--- src/rtl/plat_pkg.sv ---
// plat_pkg: shared types, constants and size decode for the platform address generator
package plat_pkg;
  typedef enum logic [1:0] {IDLE, PENDING, APPLY} upd_state_t;
  localparam int SPRITE_H = 16;
  localparam logic [7:0] SIZE_128 = 8'd128;
  localparam logic [7:0] SIZE_64  = 8'd64;
  localparam logic [7:0] SIZE_32  = 8'd32;
  localparam logic [7:0] SIZE_16  = 8'd16;
  typedef struct packed {
    logic       ok;
    logic [3:0] lg;
  } size_dec_t;
  // Maps a size code to log2 of the sprite width (twice the code); ok=0 for illegal codes
  function automatic size_dec_t size_log2(input logic [7:0] size);
    return (size == SIZE_128) ? size_dec_t'({1'b1, 4'd8}) :
           (size == SIZE_64)  ? size_dec_t'({1'b1, 4'd7}) :
           (size == SIZE_32)  ? size_dec_t'({1'b1, 4'd6}) :
           (size == SIZE_16)  ? size_dec_t'({1'b1, 4'd5}) :
                                size_dec_t'({1'b0, 4'd0});
  endfunction
endpackage

--- src/rtl/plat_upd_ctrl.sv ---
// plat_upd_ctrl: frame-synchronous platform parameter update (pending/active registers); PLAT_HFLIP_EN adds flip
module plat_upd_ctrl
  import plat_pkg::*;
#(
  parameter int COORD_W = 10
) (
  input  logic               clk,
  input  logic               rst_n,
  input  logic               frame_start,
  input  logic [COORD_W-1:0] plat_x,
  input  logic [COORD_W-1:0] plat_y,
  input  logic [7:0]         plat_size,
`ifdef PLAT_HFLIP_EN
  input  logic               plat_hflip,
  output logic               act_flip,
`endif
  input  logic               upd_req,
  output logic               upd_ack,
  output logic [COORD_W-1:0] act_x,
  output logic [COORD_W-1:0] act_y,
  output logic [7:0]         act_size
);
  upd_state_t state, state_n;
  logic cap, apply;
  logic [COORD_W-1:0] pend_x, pend_y;
  logic [7:0] pend_size;
`ifdef PLAT_HFLIP_EN
  logic pend_flip;
`endif
  // Requests are only taken in IDLE; the frame boundary commits them
  always_comb begin
    cap = (state == IDLE) && upd_req;
    apply = (state == PENDING) && frame_start;
    state_n = cap ? PENDING : apply ? APPLY : (state == APPLY) ? IDLE : state;
  end
  // State, pending/active parameter registers and registered acknowledge
  always_ff @(posedge clk or negedge rst_n) begin
    if (!rst_n) begin
      state <= IDLE;
      upd_ack <= 1'b0;
      pend_x <= '0;
      pend_y <= '0;
      pend_size <= '0;
      act_x <= '0;
      act_y <= '0;
      act_size <= '0;
`ifdef PLAT_HFLIP_EN
      pend_flip <= 1'b0;
      act_flip <= 1'b0;
`endif
    end else begin
      state <= state_n;
      upd_ack <= (state == APPLY);
      if (cap) begin
        pend_x <= plat_x;
        pend_y <= plat_y;
        pend_size <= plat_size;
`ifdef PLAT_HFLIP_EN
        pend_flip <= plat_hflip;
`endif
      end
      if (apply) begin
        act_x <= pend_x;
        act_y <= pend_y;
        act_size <= pend_size;
`ifdef PLAT_HFLIP_EN
        act_flip <= pend_flip;
`endif
      end
    end
  end
endmodule

--- src/rtl/plat_addr_gen.sv ---
// plat_addr_gen: two-stage sprite ROM address / hit pipeline for a platform; PLAT_HFLIP_EN adds horizontal flip
module plat_addr_gen #(
  parameter int SPRITE_H = plat_pkg::SPRITE_H,
  parameter int COORD_W  = 10
) (
  input  logic               clk,
  input  logic               rst_n,
  input  logic [COORD_W-1:0] draw_x,
  input  logic [COORD_W-1:0] draw_y,
  input  logic               pix_valid,
  input  logic               frame_start,
  input  logic [COORD_W-1:0] plat_x,
  input  logic [COORD_W-1:0] plat_y,
  input  logic [7:0]         plat_size,
`ifdef PLAT_HFLIP_EN
  input  logic               plat_hflip,
`endif
  input  logic               upd_req,
  output logic               upd_ack,
  output logic [18:0]        read_address,
  output logic               plat_hit,
  output logic               out_valid
);
  import plat_pkg::*;
  logic [COORD_W-1:0] act_x, act_y;
  logic [7:0] act_size;
  size_dec_t dec;
  logic [COORD_W:0] dx, dy, w_ext;
  logic in_rng;
  logic v1, hit1;
  logic [COORD_W:0] dx1, dy1;
  logic [3:0] lg1;
  logic [18:0] row, col, addr_n;
`ifdef PLAT_HFLIP_EN
  logic act_flip, flip1;
`endif

  plat_upd_ctrl #(.COORD_W(COORD_W)) u_ctrl (
    .clk(clk),
    .rst_n(rst_n),
    .frame_start(frame_start),
    .plat_x(plat_x),
    .plat_y(plat_y),
    .plat_size(plat_size),
`ifdef PLAT_HFLIP_EN
    .plat_hflip(plat_hflip),
    .act_flip(act_flip),
`endif
    .upd_req(upd_req),
    .upd_ack(upd_ack),
    .act_x(act_x),
    .act_y(act_y),
    .act_size(act_size)
  );

  assign dec = size_log2(act_size);

  // Offsets are one bit wider than coordinates so the range test never sees a wrapped value
  always_comb begin
    dx = {1'b0, draw_x} - {1'b0, act_x};
    dy = {1'b0, draw_y} - {1'b0, act_y};
    w_ext = {{COORD_W{1'b0}}, 1'b1} << dec.lg;
    in_rng = dec.ok && (draw_x >= act_x) && (dx < w_ext) &&
             (draw_y >= act_y) && (dy < (COORD_W+1)'(SPRITE_H));
  end

  // Stage 1: register offsets, hit flag and the width exponent they were computed against
  always_ff @(posedge clk or negedge rst_n) begin
    if (!rst_n) begin
      v1 <= 1'b0;
      hit1 <= 1'b0;
      dx1 <= '0;
      dy1 <= '0;
      lg1 <= '0;
`ifdef PLAT_HFLIP_EN
      flip1 <= 1'b0;
`endif
    end else begin
      v1 <= pix_valid;
      hit1 <= in_rng;
      dx1 <= dx;
      dy1 <= dy;
      lg1 <= dec.lg;
`ifdef PLAT_HFLIP_EN
      flip1 <= act_flip;
`endif
    end
  end

  // Row offset by shift, column optionally mirrored; zero unless a valid hit
  always_comb begin
    row = 19'(dy1) << lg1;
`ifdef PLAT_HFLIP_EN
    col = flip1 ? ((19'd1 << lg1) - 19'd1 - 19'(dx1)) : 19'(dx1);
`else
    col = 19'(dx1);
`endif
    addr_n = (v1 && hit1) ? row + col : '0;
  end

  // Stage 2: output registers
  always_ff @(posedge clk or negedge rst_n) begin
    if (!rst_n) begin
      out_valid <= 1'b0;
      plat_hit <= 1'b0;
      read_address <= '0;
    end else begin
      out_valid <= v1;
      plat_hit <= v1 && hit1;
      read_address <= addr_n;
    end
  end
endmodule

--- config.mk ---
export PLATFORM = ihp-sg13g2
export DESIGN_NAME = plat_addr_gen
export DESIGN_NICKNAME = d
export VERILOG_FILES = /design/src/rtl/plat_pkg.sv /design/src/rtl/plat_upd_ctrl.sv /design/src/rtl/plat_addr_gen.sv
export SDC_FILE = /design/constraint.sdc
export NUM_CORES = 1
export LEC_CHECK = 0
export BUFFER_PORTS_ARGS = -buffer_cell sg13g2_buf_2
export CAP_MARGIN = 15
export CORE_MARGIN = 20
export CORE_UTILIZATION = 23
export CTS_CLUSTER_DIAMETER = 80
export DETAILED_ROUTE_END_ITERATION = 16
export GPL_TIMING_DRIVEN = 0
export MAX_ROUTING_LAYER = Metal4
export PLACE_DENSITY = 0.4
export SLEW_MARGIN = 20
export SYNTH_ARGS = -nofsm -noshare
export SYNTH_HDL_FRONTEND = slang
export SYNTH_SLANG_ARGS = --single-unit
--- constraint.sdc ---
create_clock -name clk -period 1.7 [get_ports clk]
set_clock_uncertainty 0.05 [all_clocks]
set_input_delay 0.17 -clock clk [delete_from_list [all_inputs] [get_ports clk]]
set_output_delay 0.17 -clock clk [all_outputs]
set_load 0.02 [all_outputs]
-- Word-level counts from Yosys, hierarchy flattened
Index checks and enable logic that the tools add are counted.
- $add $sub $neg: 3
- multiply operators: 0
- divide/modulo/power cells: 0
- $lt $le $gt $ge: 4
- equal/unequal tests: 6
- shifts and indexed selects: 2
- mux-type cells: 8
- bitwise logic cells: 0
- reduce and logical (&&, ||, !) cells: 9
- operators by type and width (operator ; number):
    10-bit by 10-bit subtractor with 11-bit output ; 2
    10-bit >= comparator ; 2
    5-bit two-way mux ; 4
    19-bit by 11-bit adder with 19-bit output ; 1
    19-bit two-way mux ; 1
    11-bit by 4-bit left shift with 19-bit output ; 1
    11-bit < comparator ; 1
    11-bit by 5-bit < comparator with 1-bit output (second input constant) ; 1
    1-bit by 4-bit left shift with 11-bit output (first input constant) ; 1
    8-bit by 5-bit equality test with 1-bit output (second input constant) ; 1
    8-bit by 6-bit equality test with 1-bit output (second input constant) ; 1
    8-bit by 7-bit equality test with 1-bit output (second input constant) ; 1
    8-bit equality test (second input constant) ; 1
    1-bit logical AND ; 7
    2-bit two-way mux ; 3
    3-bit nonzero test ; 1
    2-bit by 1-bit equality test with 1-bit output (second input constant) ; 1
    2-bit equality test (second input constant) ; 1
    2-bit logical NOT ; 1
- flip-flop bits (word level): 108
- bits in latches: 0
- RAM bits: 0
- ROM bits: 0
- input bits: 53
- output and inout bits: 22
- word-level logic and storage cells: 48
- memories kept: 0

-- Longest topological paths before layout
Gate-level depths: netlist of run 1.
- depth after elaboration: 10
- gate-level depth with buffers: 14
- mapped depth without buffers: 10

-- Hierarchy
Synthesis of run 1 repeated with hierarchy kept, for this count alone.
- cells, all modules: 587
- area, all modules: 10993.1 µm²
- by module, submodules not included (module ; times used ; cells each ; area each (µm²) ; sequential area each (µm²)):
    plat_addr_gen ; 1 ; 458 ; 6830.9 ; 2400.5
    plat_upd_ctrl ; 1 ; 129 ; 4162.2 ; 2890.3

-- Worst setup path before layout of run 1
OpenSTA, ideal clock, no wires.
- path type: register to register
- start point: register lg1[0]
- end point: register read_address[16]
- library setup time: 0.122 ns
- data arrival time: 1.664 ns
- required time: 1.528 ns
- setup slack: -0.136 ns
- stages on the path, launching flop included: 13
- path buffers: 2
- clock period less this slack: 1.836 ns
- path through: dfrbpq_1 buf_16 mux4_1 mux2_2 and2_1 buf_4 xor2_1 nand4_1 a22oi_1 nand3b_1 a22oi_1 or4_1 a21oi_2
- longest elaborated chain between the ends: 3
- RTL lines (what ; RTL line ; source):
    start, declared ; plat_addr_gen.sv:32 ; logic [3:0] lg1;
    start signal, assigned ; plat_addr_gen.sv:83 ; lg1 <= dec.lg;
    11-bit by 4-bit left shift with 19-bit output ; plat_addr_gen.sv:92 ; row = 19'(dy1) << lg1;
    19-bit by 11-bit adder with 19-bit output ; plat_addr_gen.sv:98 ; addr_n = (v1 && hit1) ? row + col : '0;
    19-bit two-way mux ; plat_addr_gen.sv:98 ;
    named net addr_n[16] ; plat_addr_gen.sv:33 ; logic [18:0] row, col, addr_n;
    end signal, assigned ; plat_addr_gen.sv:110 ; read_address <= addr_n;
    end, declared ; plat_addr_gen.sv:20 ; output logic [18:0] read_address,
The timed path passes the listed nets, and every way through them passes these cells.
A chain may end at the register's enable or synchronous reset.

-- Final worst setup path of run 1
- start point: register lg1[0]
- end point: register read_address[18]
Same word-level chain as after synthesis.

==> results.py, run 1 <==
metrics = {
    "sta": {
        "setup_viols_final": 15,
        "tightestPinTransition_ns": 0.322,
        "fin_crit_ns": 2.02,
        "slew_viol_final": 0,
        "grt_setup_unrepaired": "true",
        "fin_hold_ws_ns": 0.0363,
        "final_hold_viol_count": 0,
        "slew-limit-headroom": 0.872,
        "fmax_mhz": 494,
        "post-route-worst-setup-slack_ns": -0.324,
        "pins_over_their_fanout_limit": 1,
        "ratio_of_final_minimum_period_to_clock_period": 1.19,
    },
    "critical_path": {
        "critical_path.startpoint_type": "flip-flop",
        "criticalPathCategory": "flip-flop to flip-flop",
        "critical_path_data_required_time_ns": 1.83,
        "worstPathMaxFanout": 8,
        "critical_path_arrival_ns": 2.15,
        "worst_r2r_startpoint": "lg1[0]$_DFF_PN0_",
        "rr_worst_depth": 15,
        "critical_path.reg2reg.endpoint": "read_address[18]$_DFF_PN0_",
        "kind_of_end_point_of_the_critical_path": "flip-flop",
        "rrSetupSlack_ns": -0.32,
    },
    "logic_synthesis": {
        "yosysSeqAreaShare": 0.453,
        "yosys.cell_count.top_type": "dfrbpq_1",
        "synth_mux_area_frac": 0.133,
        "yosysTopAreaCell": "dfrbpq_1",
        "netlist_area_um2": 11700,
        "synth-simple-area-share": 0.197,
        "synth_top_area_frac": 0.453,
        "syn-num-nets": 728,
        "syn_inst": 675,
        "yosys.area_share.xor_xnor": 0.0647,
        "ys_seq_elements": 108,
        "synth_cell_types": 38,
        "count_of_synthesis_stage_warnings_from_yosys": 1,
        "synth_compound_gate_area_share": 0.0973,
        "synth_comb_area_leader": "simple AND/OR/NAND/NOR gates",
        "netlist_top_cells_count": "dfrbpq_1 (108), mux2_1 (70), nor2_1 (55)",
        "synth_flop_cell": "dfrbpq_1",
        "yosys-top-cells-area": "dfrbpq_1 (45%), mux2_1 (11%), xnor2_1 (4.7%)",
        "postSynthAreaPerCell_um2": 17.3,
    },
    "pwr": {
        "switching_share": 0.296,
        "seqPwrFrac": 0.394,
        "power-per-cell-area_nw_per_um2": 874,
        "power.internal_mw": 9.43,
        "power.net_switching_mw": 3.97,
        "vdd_ir_drop_max_uv": 11500,
        "clock_power_share": 0.173,
        "p_leak_nw": 2220,
        "combPwrFrac": 0.433,
    },
    "clock_tree": {
        "clock_pin_slew_reported_for_the_worst_setup_and_hold_paths_after_clock_tree_synthesis_ns": 0.03,
        "htreeDepth": 4,
        "cts.sinks": 108,
        "root_buffer_selected_by_cts": "buf_8",
        "numCtsBuffers": 17,
        "worst_skew_late_latency_ns": 0.30,
        "clock_path_buffers": 2,
        "tritoncts_clock_tree": "done",
    },
    "run_status": {
        "failed_checks": "fanout limit, setup timing",
        "status": "finished, violations left",
    },
    "min_path": {
        "hold_path_end": "u_ctrl.pend_x[8]$_DFFE_PN0P_",
        "hold_path_depth": 2,
        "min-delay-path-class": "input port to flip-flop",
        "min_from": "plat_x[8]",
    },
    "placement": {
        "buffer_ports.inserted": 74,
        "pre_cts_ws_ns": -0.823,
        "gp_routability_congestion": 0.609,
        "detailed_place_hpwl_mm": 20.0,
        "place.detailed.instances": 793,
    },
    "drt": {
        "detailroute.via_count": 5463,
        "metal3_wire_length_mm": 11.8,
        "route.layer.metal2.wl_mm": 14.5,
        "drt_iter0_drc": 156,
        "drtAntennaViolNets": 0,
        "wl_metal4_um": 263,
        "wl_mm": 26.5,
        "routed_wire_length_per_instance_um": 27.8,
        "drc": 0,
        "drt_first_pass_iters": 4,
        "routed_via_density": 5.73,
    },
    "finish": {
        "design.final.nets": 993,
        "layoutNonFillerInstCount": 953,
        "areaGrowthSynthToFinish_pct": 31.2,
        "layout-drive-gt1-share": 0.211,
        "diodes": 0,
        "final_core_util": 0.310,
    },
    "floorplan": {
        "boundaryPins": 75,
        "core.rowCount": 58,
        "dieHeight_um": 265,
        "tap-cell-count": 0,
        "dieWidth_um": 265,
        "floorplan.initialDensity": 0.237,
        "core_region_um2": 49400,
        "dieArea_um2": 70400,
    },
    "grt": {
        "grt_first_pass_wirelength_mm": 40.3,
        "grt_max_degree": 17,
        "grt.overflow.total": 0,
        "grt_pass1_vias": 5912,
        "antenna_found_initial": 0,
        "grt_overall_usage": 0.0699,
    },
    "run": {
        "max_cap_violations": 0,
    },
}
[cell usage in the layout (no fill, tap or decap), types with 12 or more instances in the layout]
cell type	synthesis	routed
a21o_1	16	14
a21oi_1	21	12
a21oi_2	3	12
a22oi_1	15	15
and2_1	15	14
buf_1	27	144
buf_16	1	21
buf_2	10	101
buf_8	3	12
dfrbpq_1	108	100
dlygate4sd3_1	0	32
inv_1	29	32
mux2_1	70	70
nand2_1	37	37
nand2b_1	19	19
nand3_1	19	19
nor2_1	55	50
nor2b_1	30	24
nor3_1	26	21
o21ai_1	43	43
xnor2_1	38	38
xor2_1	14	14
[per-stage QoR]
step | total power, mW | cell area, µm² | TNS, ns
after floorplan | 8.83 | 11700 | -0.549
after global placement | 9.86 | 12400 | -27.79
after detailed placement | 9.95 | 12700 | -10.71
after CTS | 13.3 | 15100 | -3.00
after global routing | 14.3 | 15300 | -5.14
final | 13.4 | 15300 | -2.91
[repair_timing]
item / in CTS / in global routing
endpoints found under the setup margin: 22 / 39
hold endpoints to repair: 32 / 0
pin swaps: 54 / 61
setup buffers: 100 / 28
resized for setup: 62 / 37
hold buffers: 32 / 0
[worst max path at each step]
stage | slack [ns] | start | to | cells after the start
2_1_floorplan | -0.08 | lg1[0]$_DFF_PN0_ | read_address[16]$_DFF_PN0_ | 12
3_3_place_gp | -0.47 | draw_x[0] | hit1$_DFF_PN0_ | 12
3_5_place_dp | -0.82 | lg1[0]$_DFF_PN0_ | read_address[13]$_DFF_PN0_ | 16
4_1_cts | -0.33 | lg1[0]$_DFF_PN0_ | read_address[18]$_DFF_PN0_ | 15
5_1_grt | -0.47 | lg1[0]$_DFF_PN0_ | read_address[14]$_DFF_PN0_ | 15
6_report | -0.32 | lg1[0]$_DFF_PN0_ | read_address[18]$_DFF_PN0_ | 15
[per-layer routing]
layer	global-route usage	part of all wire
Metal3	0.0834	0.45
Metal4	0.000555	0.0099
Metal2	0.122	0.54
Metal5	-	0
[sequential cells by signal, indices dropped and copies added, names as in the netlist, 2 cells and up]
| register | flops |
|---|---|
| read_address | 19 |
| dx1 | 11 |
| dy1 | 11 |
| u_ctrl.act_x | 10 |
| u_ctrl.act_y | 10 |
| u_ctrl.pend_x | 10 |
| u_ctrl.pend_y | 10 |
| u_ctrl.act_size | 8 |
| u_ctrl.pend_size | 8 |
| lg1 | 4 |
| u_ctrl.state | 2 |
[final cells by class]
type,instances,area [µm²]
clock inverter,4,21.8
timing repair buffer,251,2540
fill,3306,34000
inverter,31,174
sequential,108,5310
buffer,40,477
clock buffer,28,829
multi-input combinational,491,5970
[power by group through the flow]
stage	Clock, mW	Combinational (mW)	Sequential, mW
detailed placement	0	4.64	5.31
global route	2.48	6.44	5.38
floorplan	0	3.70	5.13
CTS	2.39	5.58	5.29
global placement	0	4.54	5.32
finish	2.32	5.80	5.27
[critical path: stages, from the launching register on]
cell      delay [ns]
dfrbpq_2        0.19
buf_16          0.08
buf_16          0.07
buf_16          0.08
mux4_1          0.22
and2_1          0.11
o21ai_1         0.09
nand2_1         0.07
buf_4           0.10
buf_8           0.07
o21ai_1         0.05
a21o_1          0.14
o21ai_1         0.10
nand4_1         0.20
nor2_2          0.10
mux2_1          0.18
[cells by family after synthesis]
group	after synthesis
xor+xnor	52
flops	108
compound gates	108
buf+inv	76
mux	78
simple gates	253
Note: power is estimated with default switching activity, not from simulation.
==> inputs of run 2 (changes only) <==
Settings changed: CAP_MARGIN 15 to unset, PLACE_DENSITY 0.4 to 0.37, SYNTH_HIERARCHICAL set to 1.
==> run 2 against run 1 <==
- hold slack worse by 0.014 ns
- power fell by 9.2%
- final cell count fell by 15%
- largest cell class is now registers
- the run still ends with fanout limit, setup timing unresolved
- first-iteration DRC count is 22% higher
- sequential share of layout area rose by 3.5 points
- highest routed layer unchanged
- utilization shrank 1.5 points
==> results.py, run 2 <==
metrics = {
    "run_status": {
        "status": "finished, violations left",
        "failed_checks": "fanout limit, setup timing",
    },
    "floorplan": {
        "tap-cell-count": 0,
        "dieHeight_um": 259,
        "dieArea_um2": 66900,
        "boundaryPins": 75,
        "floorplan.initialDensity": 0.234,
        "core.rowCount": 57,
        "core_region_um2": 47100,
        "dieWidth_um": 259,
    },
    "clock_tree": {
        "cts.sinks": 108,
        "htreeDepth": 4,
        "clock_path_buffers": 2,
        "root_buffer_selected_by_cts": "buf_8",
        "clock_pin_slew_reported_for_the_worst_setup_and_hold_paths_after_clock_tree_synthesis_ns": 0.03,
        "numCtsBuffers": 17,
        "worst_skew_late_latency_ns": 0.30,
        "tritoncts_clock_tree": "done",
    },
    "critical_path": {
        "critical_path_arrival_ns": 2.14,
        "kind_of_end_point_of_the_critical_path": "flip-flop",
        "critical_path_cell_count": 15,
        "crit_path_start": "lg1[3]$_DFF_PN0_",
        "worstPathMaxFanout": 5,
        "worstSetupEndpoint": "read_address[9]$_DFF_PN0_",
        "rrSetupSlack_ns": -0.32,
        "worst_r2r_startpoint": "lg1[3]$_DFF_PN0_",
        "timing.critical_path.slowest_stage_cell": "dfrbpq_1",
        "critical_path.reg2reg.endpoint": "read_address[9]$_DFF_PN0_",
        "cpLargestDelayFamily": "compound AO/OA/AOI/OAI gates",
        "critical_path_data_required_time_ns": 1.82,
        "criticalPathCategory": "flip-flop to flip-flop",
        "critical_path.cell_chain": "buf_8 > nor3_2 > nand4_1 > nand3_1 > a221oi_1 > buf_4 > buf_1 > o21ai_1 > nand3_1 > a221oi_1 > buf_4 > a21o_1 > o21ai_1 > xnor2_1 > nor2_1",
        "critical_path_buf_inv_count": 4,
        "critical_path.startpoint_type": "flip-flop",
        "rr_worst_depth": 15,
        "worst_path_largest_cell_delay_ns": 0.18,
    },
    "logic_synthesis": {
        "yosysSeqAreaShare": 0.481,
        "synth_flop_cell": "dfrbpq_1",
        "synth_cell_types": 37,
        "syn-num-nets": 640,
        "yosysTopAreaCell": "dfrbpq_1",
        "yosys.cell_count.top_type": "dfrbpq_1",
        "syn_inst": 587,
        "postSynthAreaPerCell_um2": 18.7,
        "yosys-top-cells-area": "dfrbpq_1 (48%), mux2_1 (11%), xnor2_1 (4.2%)",
        "synth_top_area_frac": 0.481,
        "netlist_area_um2": 11000,
        "ys_seq_elements": 108,
        "netlist_top_cells_count": "dfrbpq_1 (108), mux2_1 (68), nor2_1 (42)",
        "count_of_synthesis_stage_warnings_from_yosys": 4,
    },
    "sta": {
        "post-route-worst-setup-slack_ns": -0.320,
        "pins_over_their_fanout_limit": 1,
        "fmax_mhz": 495,
        "grt_setup_unrepaired": "true",
        "final_hold_viol_count": 0,
        "slew_viol_final": 0,
        "setup_viols_final": 16,
        "tightestPinTransition_ns": 0.353,
        "final.setup.tns_ns": -3.73,
        "slew-limit-headroom": 0.859,
        "fin_crit_ns": 2.02,
        "ratio_of_final_minimum_period_to_clock_period": 1.19,
    },
    "run": {
        "max_cap_violations": 0,
    },
    "placement": {
        "detailed_place_hpwl_mm": 18.0,
        "gp_routability_congestion": 0.616,
        "buffer_ports.inserted": 73,
        "pre_cts_ws_ns": -0.847,
    },
    "finish": {
        "areaGrowthSynthToFinish_pct": 26.6,
        "design.final.nets": 863,
        "largest_register_ff_count": 19,
        "layout.cells.most_common_list": "dfrbpq_1 (101), buf_1 (96), buf_2 (81), mux2_1 (67), nor2_1 (38)",
        "most_common_cell_after_layout_fill_and_taps_aside": "dfrbpq_1",
        "diodes": 0,
        "final_core_util": 0.296,
        "layout.filler_cells": 3142,
        "largest_register": "read_address",
        "registers_with_the_most_flip_flops": "read_address: 19 flops, dx1: 11 flops, dy1: 11 flops",
        "layout-drive-gt1-share": 0.202,
    },
    "pwr": {
        "power-per-cell-area_nw_per_um2": 874,
        "p_leak_nw": 2160,
        "vdd_ir_drop_max_uv": 11400,
        "power_mw": 12.2,
    },
    "grt": {
        "grt_overall_usage": 0.0638,
        "grt_max_degree": 17,
        "grt_first_pass_wirelength_mm": 34.8,
        "antenna_found_initial": 0,
        "grt.overflow.total": 0,
        "grt_pass1_vias": 5154,
    },
    "min_path": {
        "min-delay-path-class": "input port to flip-flop",
        "hold_path_depth": 2,
    },
    "drt": {
        "metal3_wire_length_mm": 10.0,
        "wl_metal4_um": 465,
        "route.layer.metal2.wl_mm": 12.7,
        "drc": 0,
        "routed_via_density": 5.97,
        "drt_iter0_drc": 191,
        "routed_wire_length_per_instance_um": 28.6,
        "detailroute.via_count": 4844,
        "wl_mm": 23.2,
        "drtAntennaViolNets": 0,
        "drt_first_pass_iters": 4,
    },
}
## run 2: cell count changes after synthesis, sizes merged, moves of 7 or more
cell    change
buf        -22
o21ai      -17
nor2       -15
nor3       -11
nand2b      +9
nor2b       -9
nor4        -7
## run 2: final cells by class
| cell class | instances | area [µm²] | share of cell area |
|---|---|---|---|
| multi-input cells | 427 | 5230 | 0.376 |
| clock inverters | 4 | 21.8 | 0.00156 |
| plain buffers | 21 | 399 | 0.0287 |
| clock buffers | 17 | 749 | 0.0539 |
| repair buffers | 206 | 2050 | 0.147 |
| flip-flops and latches | 108 | 5300 | 0.381 |
| inverters | 29 | 163 | 0.0117 |
## run 2: stage by stage
stage	instances	area, µm²	hold slack (ns)
floorplan	587	11000	0.143
global placement	660	11700	0.174
detailed placement	691	11900	0.176
CTS	803	13800	0.00530
global route	812	13900	0.0138
finish	812	13900	0.0227
## run 2: cells by family (layout without fill, tap and decap cells)
kind of cell | count (synthesis) | after routing | synth area share
AND/OR/NAND/NOR | 215 | 215 | 0.175
flip-flops | 108 | 108 | 0.481
AO/OA/AOI/OAI | 85 | 85 | 0.0813
multiplexers | 77 | 77 | 0.142
buffers and inverters | 52 | 277 | 0.0548
XOR/XNOR | 50 | 50 | 0.0660
## run 2: worst min path at each step
stage	startpoint	endpoint	slack [ns]
6_report	plat_x[1]	u_ctrl/pend_x[1]$_DFFE_PN0P_	0.02
5_1_grt	plat_x[1]	u_ctrl/pend_x[1]$_DFFE_PN0P_	0.01
4_1_cts	plat_x[1]	u_ctrl/pend_x[1]$_DFFE_PN0P_	0.005
3_5_place_dp	v1$_DFF_PN0_	out_valid$_DFF_PN0_	0.18
3_3_place_gp	v1$_DFF_PN0_	out_valid$_DFF_PN0_	0.17
2_1_floorplan	v1$_DFF_PN0_	out_valid$_DFF_PN0_	0.14
## run 2: worst register-to-register path: stages (launching register included)
cell and delay, ns:
dfrbpq_1 0.18, buf_8 0.08, nor3_2 0.14, nand4_1 0.16, nand3_1 0.07, a221oi_1 0.11
buf_4 0.12, buf_1 0.07, o21ai_1 0.14, nand3_1 0.15, a221oi_1 0.17, buf_4 0.14
a21o_1 0.10, o21ai_1 0.06, xnor2_1 0.10, nor2_1 0.05
## run 2: timing repair
| action | 4_1_cts | 5_1_grt |
|---|---|---|
| hold buffers | 29 | 0 |
| setup endpoints to repair | 19 | 22 |
| hold endpoints to repair | 29 | 0 |
| gates resized for setup | 30 | 24 |
| pin swaps | 37 | 40 |
| setup buffers | 62 | 24 |
## run 2: layer usage
metal   GRT usage  share of wire  vias to the layer above
Metal1          -              -                     2577
Metal2      0.114           0.55                     2179
Metal3     0.0739           0.43                       88
Metal4   0.000913          0.020                        0
Metal5          -              0                        -
## run 2: power by group
| group | total (mW) | switching [mW] | internal (mW) |
|---|---|---|---|
| registers | 5.34 | 0.520 | 4.82 |
| clock network | 2.18 | 0.760 | 1.42 |
| logic | 4.65 | 2.10 | 2.55 |
==> inputs of run 3 (changes only) <==
Settings changed: CAP_MARGIN set to 20, CORE_UTILIZATION 23 to 25, PLACE_DENSITY 0.37 to 0.39.
==> run 3 against run 2 <==
- the flow still finishes with violations (fanout limit, setup timing)
- non-clock buffer count grew 5
- first-iteration DRC count grew 23%
- combinational power is essentially flat
- critical path type unchanged
- critical endpoint is now read_address[10]$_DFF_PN0_
- largest power group unchanged
- highest routed layer unchanged
==> results.py, run 3 (same netlist as run 2, synthesis figures left out) <==
metrics = {
    "pwr": {
        "power.net_switching_mw": 3.41,
        "vdd_ir_drop_max_uv": 12700,
        "seqPwrFrac": 0.441,
        "power.internal_mw": 8.73,
        "power-per-cell-area_nw_per_um2": 869,
        "p_leak_nw": 1890,
        "switching_share": 0.281,
        "clock_power_share": 0.178,
        "combPwrFrac": 0.381,
    },
    "floorplan": {
        "tap-cell-count": 0,
        "core.rowCount": 54,
        "dieHeight_um": 250,
        "boundaryPins": 75,
        "floorplan.initialDensity": 0.257,
        "core_region_um2": 42700,
        "dieWidth_um": 250,
        "dieArea_um2": 62400,
    },
    "grt": {
        "grt.overflow.total": 0,
        "antenna_found_initial": 0,
        "grt_pass1_vias": 5144,
        "grt_first_pass_wirelength_mm": 34.2,
        "grt_overall_usage": 0.0668,
        "grt_max_degree": 17,
    },
    "finish": {
        "layout.filler_cells": 2773,
        "final_core_util": 0.327,
        "layout.cells.most_common_list": "dfrbpq_1 (103), buf_1 (101), buf_2 (84), mux2_1 (68), nor2_1 (38)",
        "diodes": 0,
        "areaGrowthSynthToFinish_pct": 27.1,
        "regArea_um2": 5300,
        "registers_with_the_most_flip_flops": "read_address: 19 flops, dx1: 11 flops, dy1: 11 flops",
        "design.final.nets": 868,
        "largest_register": "read_address",
        "multi_input_area_um2": 5260,
        "most_common_cell_after_layout_fill_and_taps_aside": "dfrbpq_1",
        "largest_register_ff_count": 19,
        "layout-drive-gt1-share": 0.206,
    },
    "clock_tree": {
        "clock_pin_slew_reported_for_the_worst_setup_and_hold_paths_after_clock_tree_synthesis_ns": 0.03,
        "htreeDepth": 4,
        "tritoncts_clock_tree": "done",
        "numCtsBuffers": 17,
        "worst_skew_late_latency_ns": 0.30,
        "clock_path_buffers": 2,
        "cts.sinks": 108,
        "root_buffer_selected_by_cts": "buf_8",
    },
    "critical_path": {
        "kind_of_end_point_of_the_critical_path": "flip-flop",
        "critical_path.reg2reg.endpoint": "read_address[10]$_DFF_PN0_",
        "worstPathMaxFanout": 5,
        "critical_path_data_required_time_ns": 1.83,
        "criticalPathCategory": "flip-flop to flip-flop",
        "rr_worst_depth": 16,
        "critical_path.startpoint_type": "flip-flop",
        "critical_path_arrival_ns": 2.15,
        "rrSetupSlack_ns": -0.31,
        "worst_r2r_startpoint": "lg1[1]$_DFF_PN0_",
    },
    "sta": {
        "setup_viols_final": 15,
        "slew_viol_final": 0,
        "final.setup.tns_ns": -2.98,
        "grt_setup_unrepaired": "true",
        "fin_crit_ns": 2.01,
        "slew-limit-headroom": 0.854,
        "post-route-worst-setup-slack_ns": -0.311,
        "ratio_of_final_minimum_period_to_clock_period": 1.18,
        "fmax_mhz": 497,
        "tightestPinTransition_ns": 0.365,
        "pins_over_their_fanout_limit": 1,
        "final_hold_viol_count": 0,
    },
    "run_status": {
        "failed_checks": "fanout limit, setup timing",
        "status": "finished, violations left",
    },
    "drt": {
        "route.layer.metal2.wl_mm": 12.1,
        "detailroute.via_count": 4829,
        "routed_via_density": 5.91,
        "drt_iter0_drc": 234,
        "metal3_wire_length_mm": 9.95,
        "wl_mm": 22.5,
        "drc": 0,
        "routed_wire_length_per_instance_um": 27.6,
        "drtAntennaViolNets": 0,
        "drt_first_pass_iters": 4,
        "wl_metal4_um": 439,
    },
    "run": {
        "max_cap_violations": 0,
    },
    "min_path": {
        "hold_path_end": "u_ctrl/pend_x[1]$_DFFE_PN0P_",
        "min-delay-path-class": "input port to flip-flop",
        "min_from": "plat_x[1]",
        "hold_path_depth": 2,
    },
    "placement": {
        "buffer_ports.inserted": 73,
        "detailed_place_hpwl_mm": 17.1,
        "gp_routability_congestion": 0.611,
    },
}
-- run 3: worst max-delay path, stage by stage (launching register included) --
cell	delay [ns]
dfrbpq_1	0.19
buf_8	0.08
buf_2	0.08
mux2_1	0.17
mux4_1	0.24
a221oi_1	0.23
buf_1	0.12
buf_1	0.07
buf_1	0.07
buf_1	0.07
buf_1	0.08
buf_1	0.08
buf_1	0.07
buf_1	0.07
or2_1	0.08
xor2_1	0.11
nor2_1	0.04
-- run 3: timing repair --
action | in CTS | in global routing
pin swaps | 38 | 51
gates cloned | 0 | 0
setup endpoints to repair | 20 | 18
endpoints found under the hold margin | 28 | 1
gates resized for setup | 37 | 22
setup buffers | 56 | 27
hold buffers | 28 | 1
-- run 3: power by group through the flow --
stage                     Sequential, mW  Clock (mW)  Combinational (mW)
after floorplan                     5.18           0                3.17
after global placement              5.40           0                3.85
after detailed placement            5.41           0                3.94
after CTS                           5.38        2.22                4.46
after global routing                5.47        2.31                5.12
final                               5.35        2.16                4.63
-- run 3: final cells by class --
class | count | share of cell area
flip-flops and latches | 108 | 0.379
multi-input cells | 427 | 0.376
repair buffers | 210 | 0.147
clock buffers | 17 | 0.0536
plain buffers | 22 | 0.0304
inverters | 29 | 0.0118
clock inverters | 4 | 0.00156
-- run 3: worst max path at each step --
stage | from | to | cells past startpoint
after floorplan | lg1[1]$_DFF_PN0_ | read_address[10]$_DFF_PN0_ | 14
after global placement | draw_y[0] | hit1$_DFF_PN0_ | 13
after detailed placement | lg1[0]$_DFF_PN0_ | read_address[18]$_DFF_PN0_ | 15
after CTS | lg1[1]$_DFF_PN0_ | read_address[10]$_DFF_PN0_ | 15
after global routing | lg1[1]$_DFF_PN0_ | read_address[10]$_DFF_PN0_ | 15
final | lg1[1]$_DFF_PN0_ | read_address[10]$_DFF_PN0_ | 16
-- run 3: layer usage --
metal   vias up  GRT usage  part of all wire
Metal2     2157      0.119              0.54
Metal3       89     0.0777              0.44
Metal4        0   0.000562             0.019
Metal1     2583          -                 -
Metal5        -          -                 0
-- run 3: per-stage QoR --
step,power [mW],instance area [µm²],std cells,hold slack (ns),worst slack (ns)
3_5_place_dp,9.35,11900,692,0.153,-0.872
3_3_place_gp,9.25,11700,660,0.162,-0.449
5_1_grt,12.9,14000,817,0.0124,-0.433
2_1_floorplan,8.35,11000,587,0.143,-0.0765
4_1_cts,12.1,13700,796,0.000306,-0.287
6_report,12.1,14000,817,0.0241,-0.311
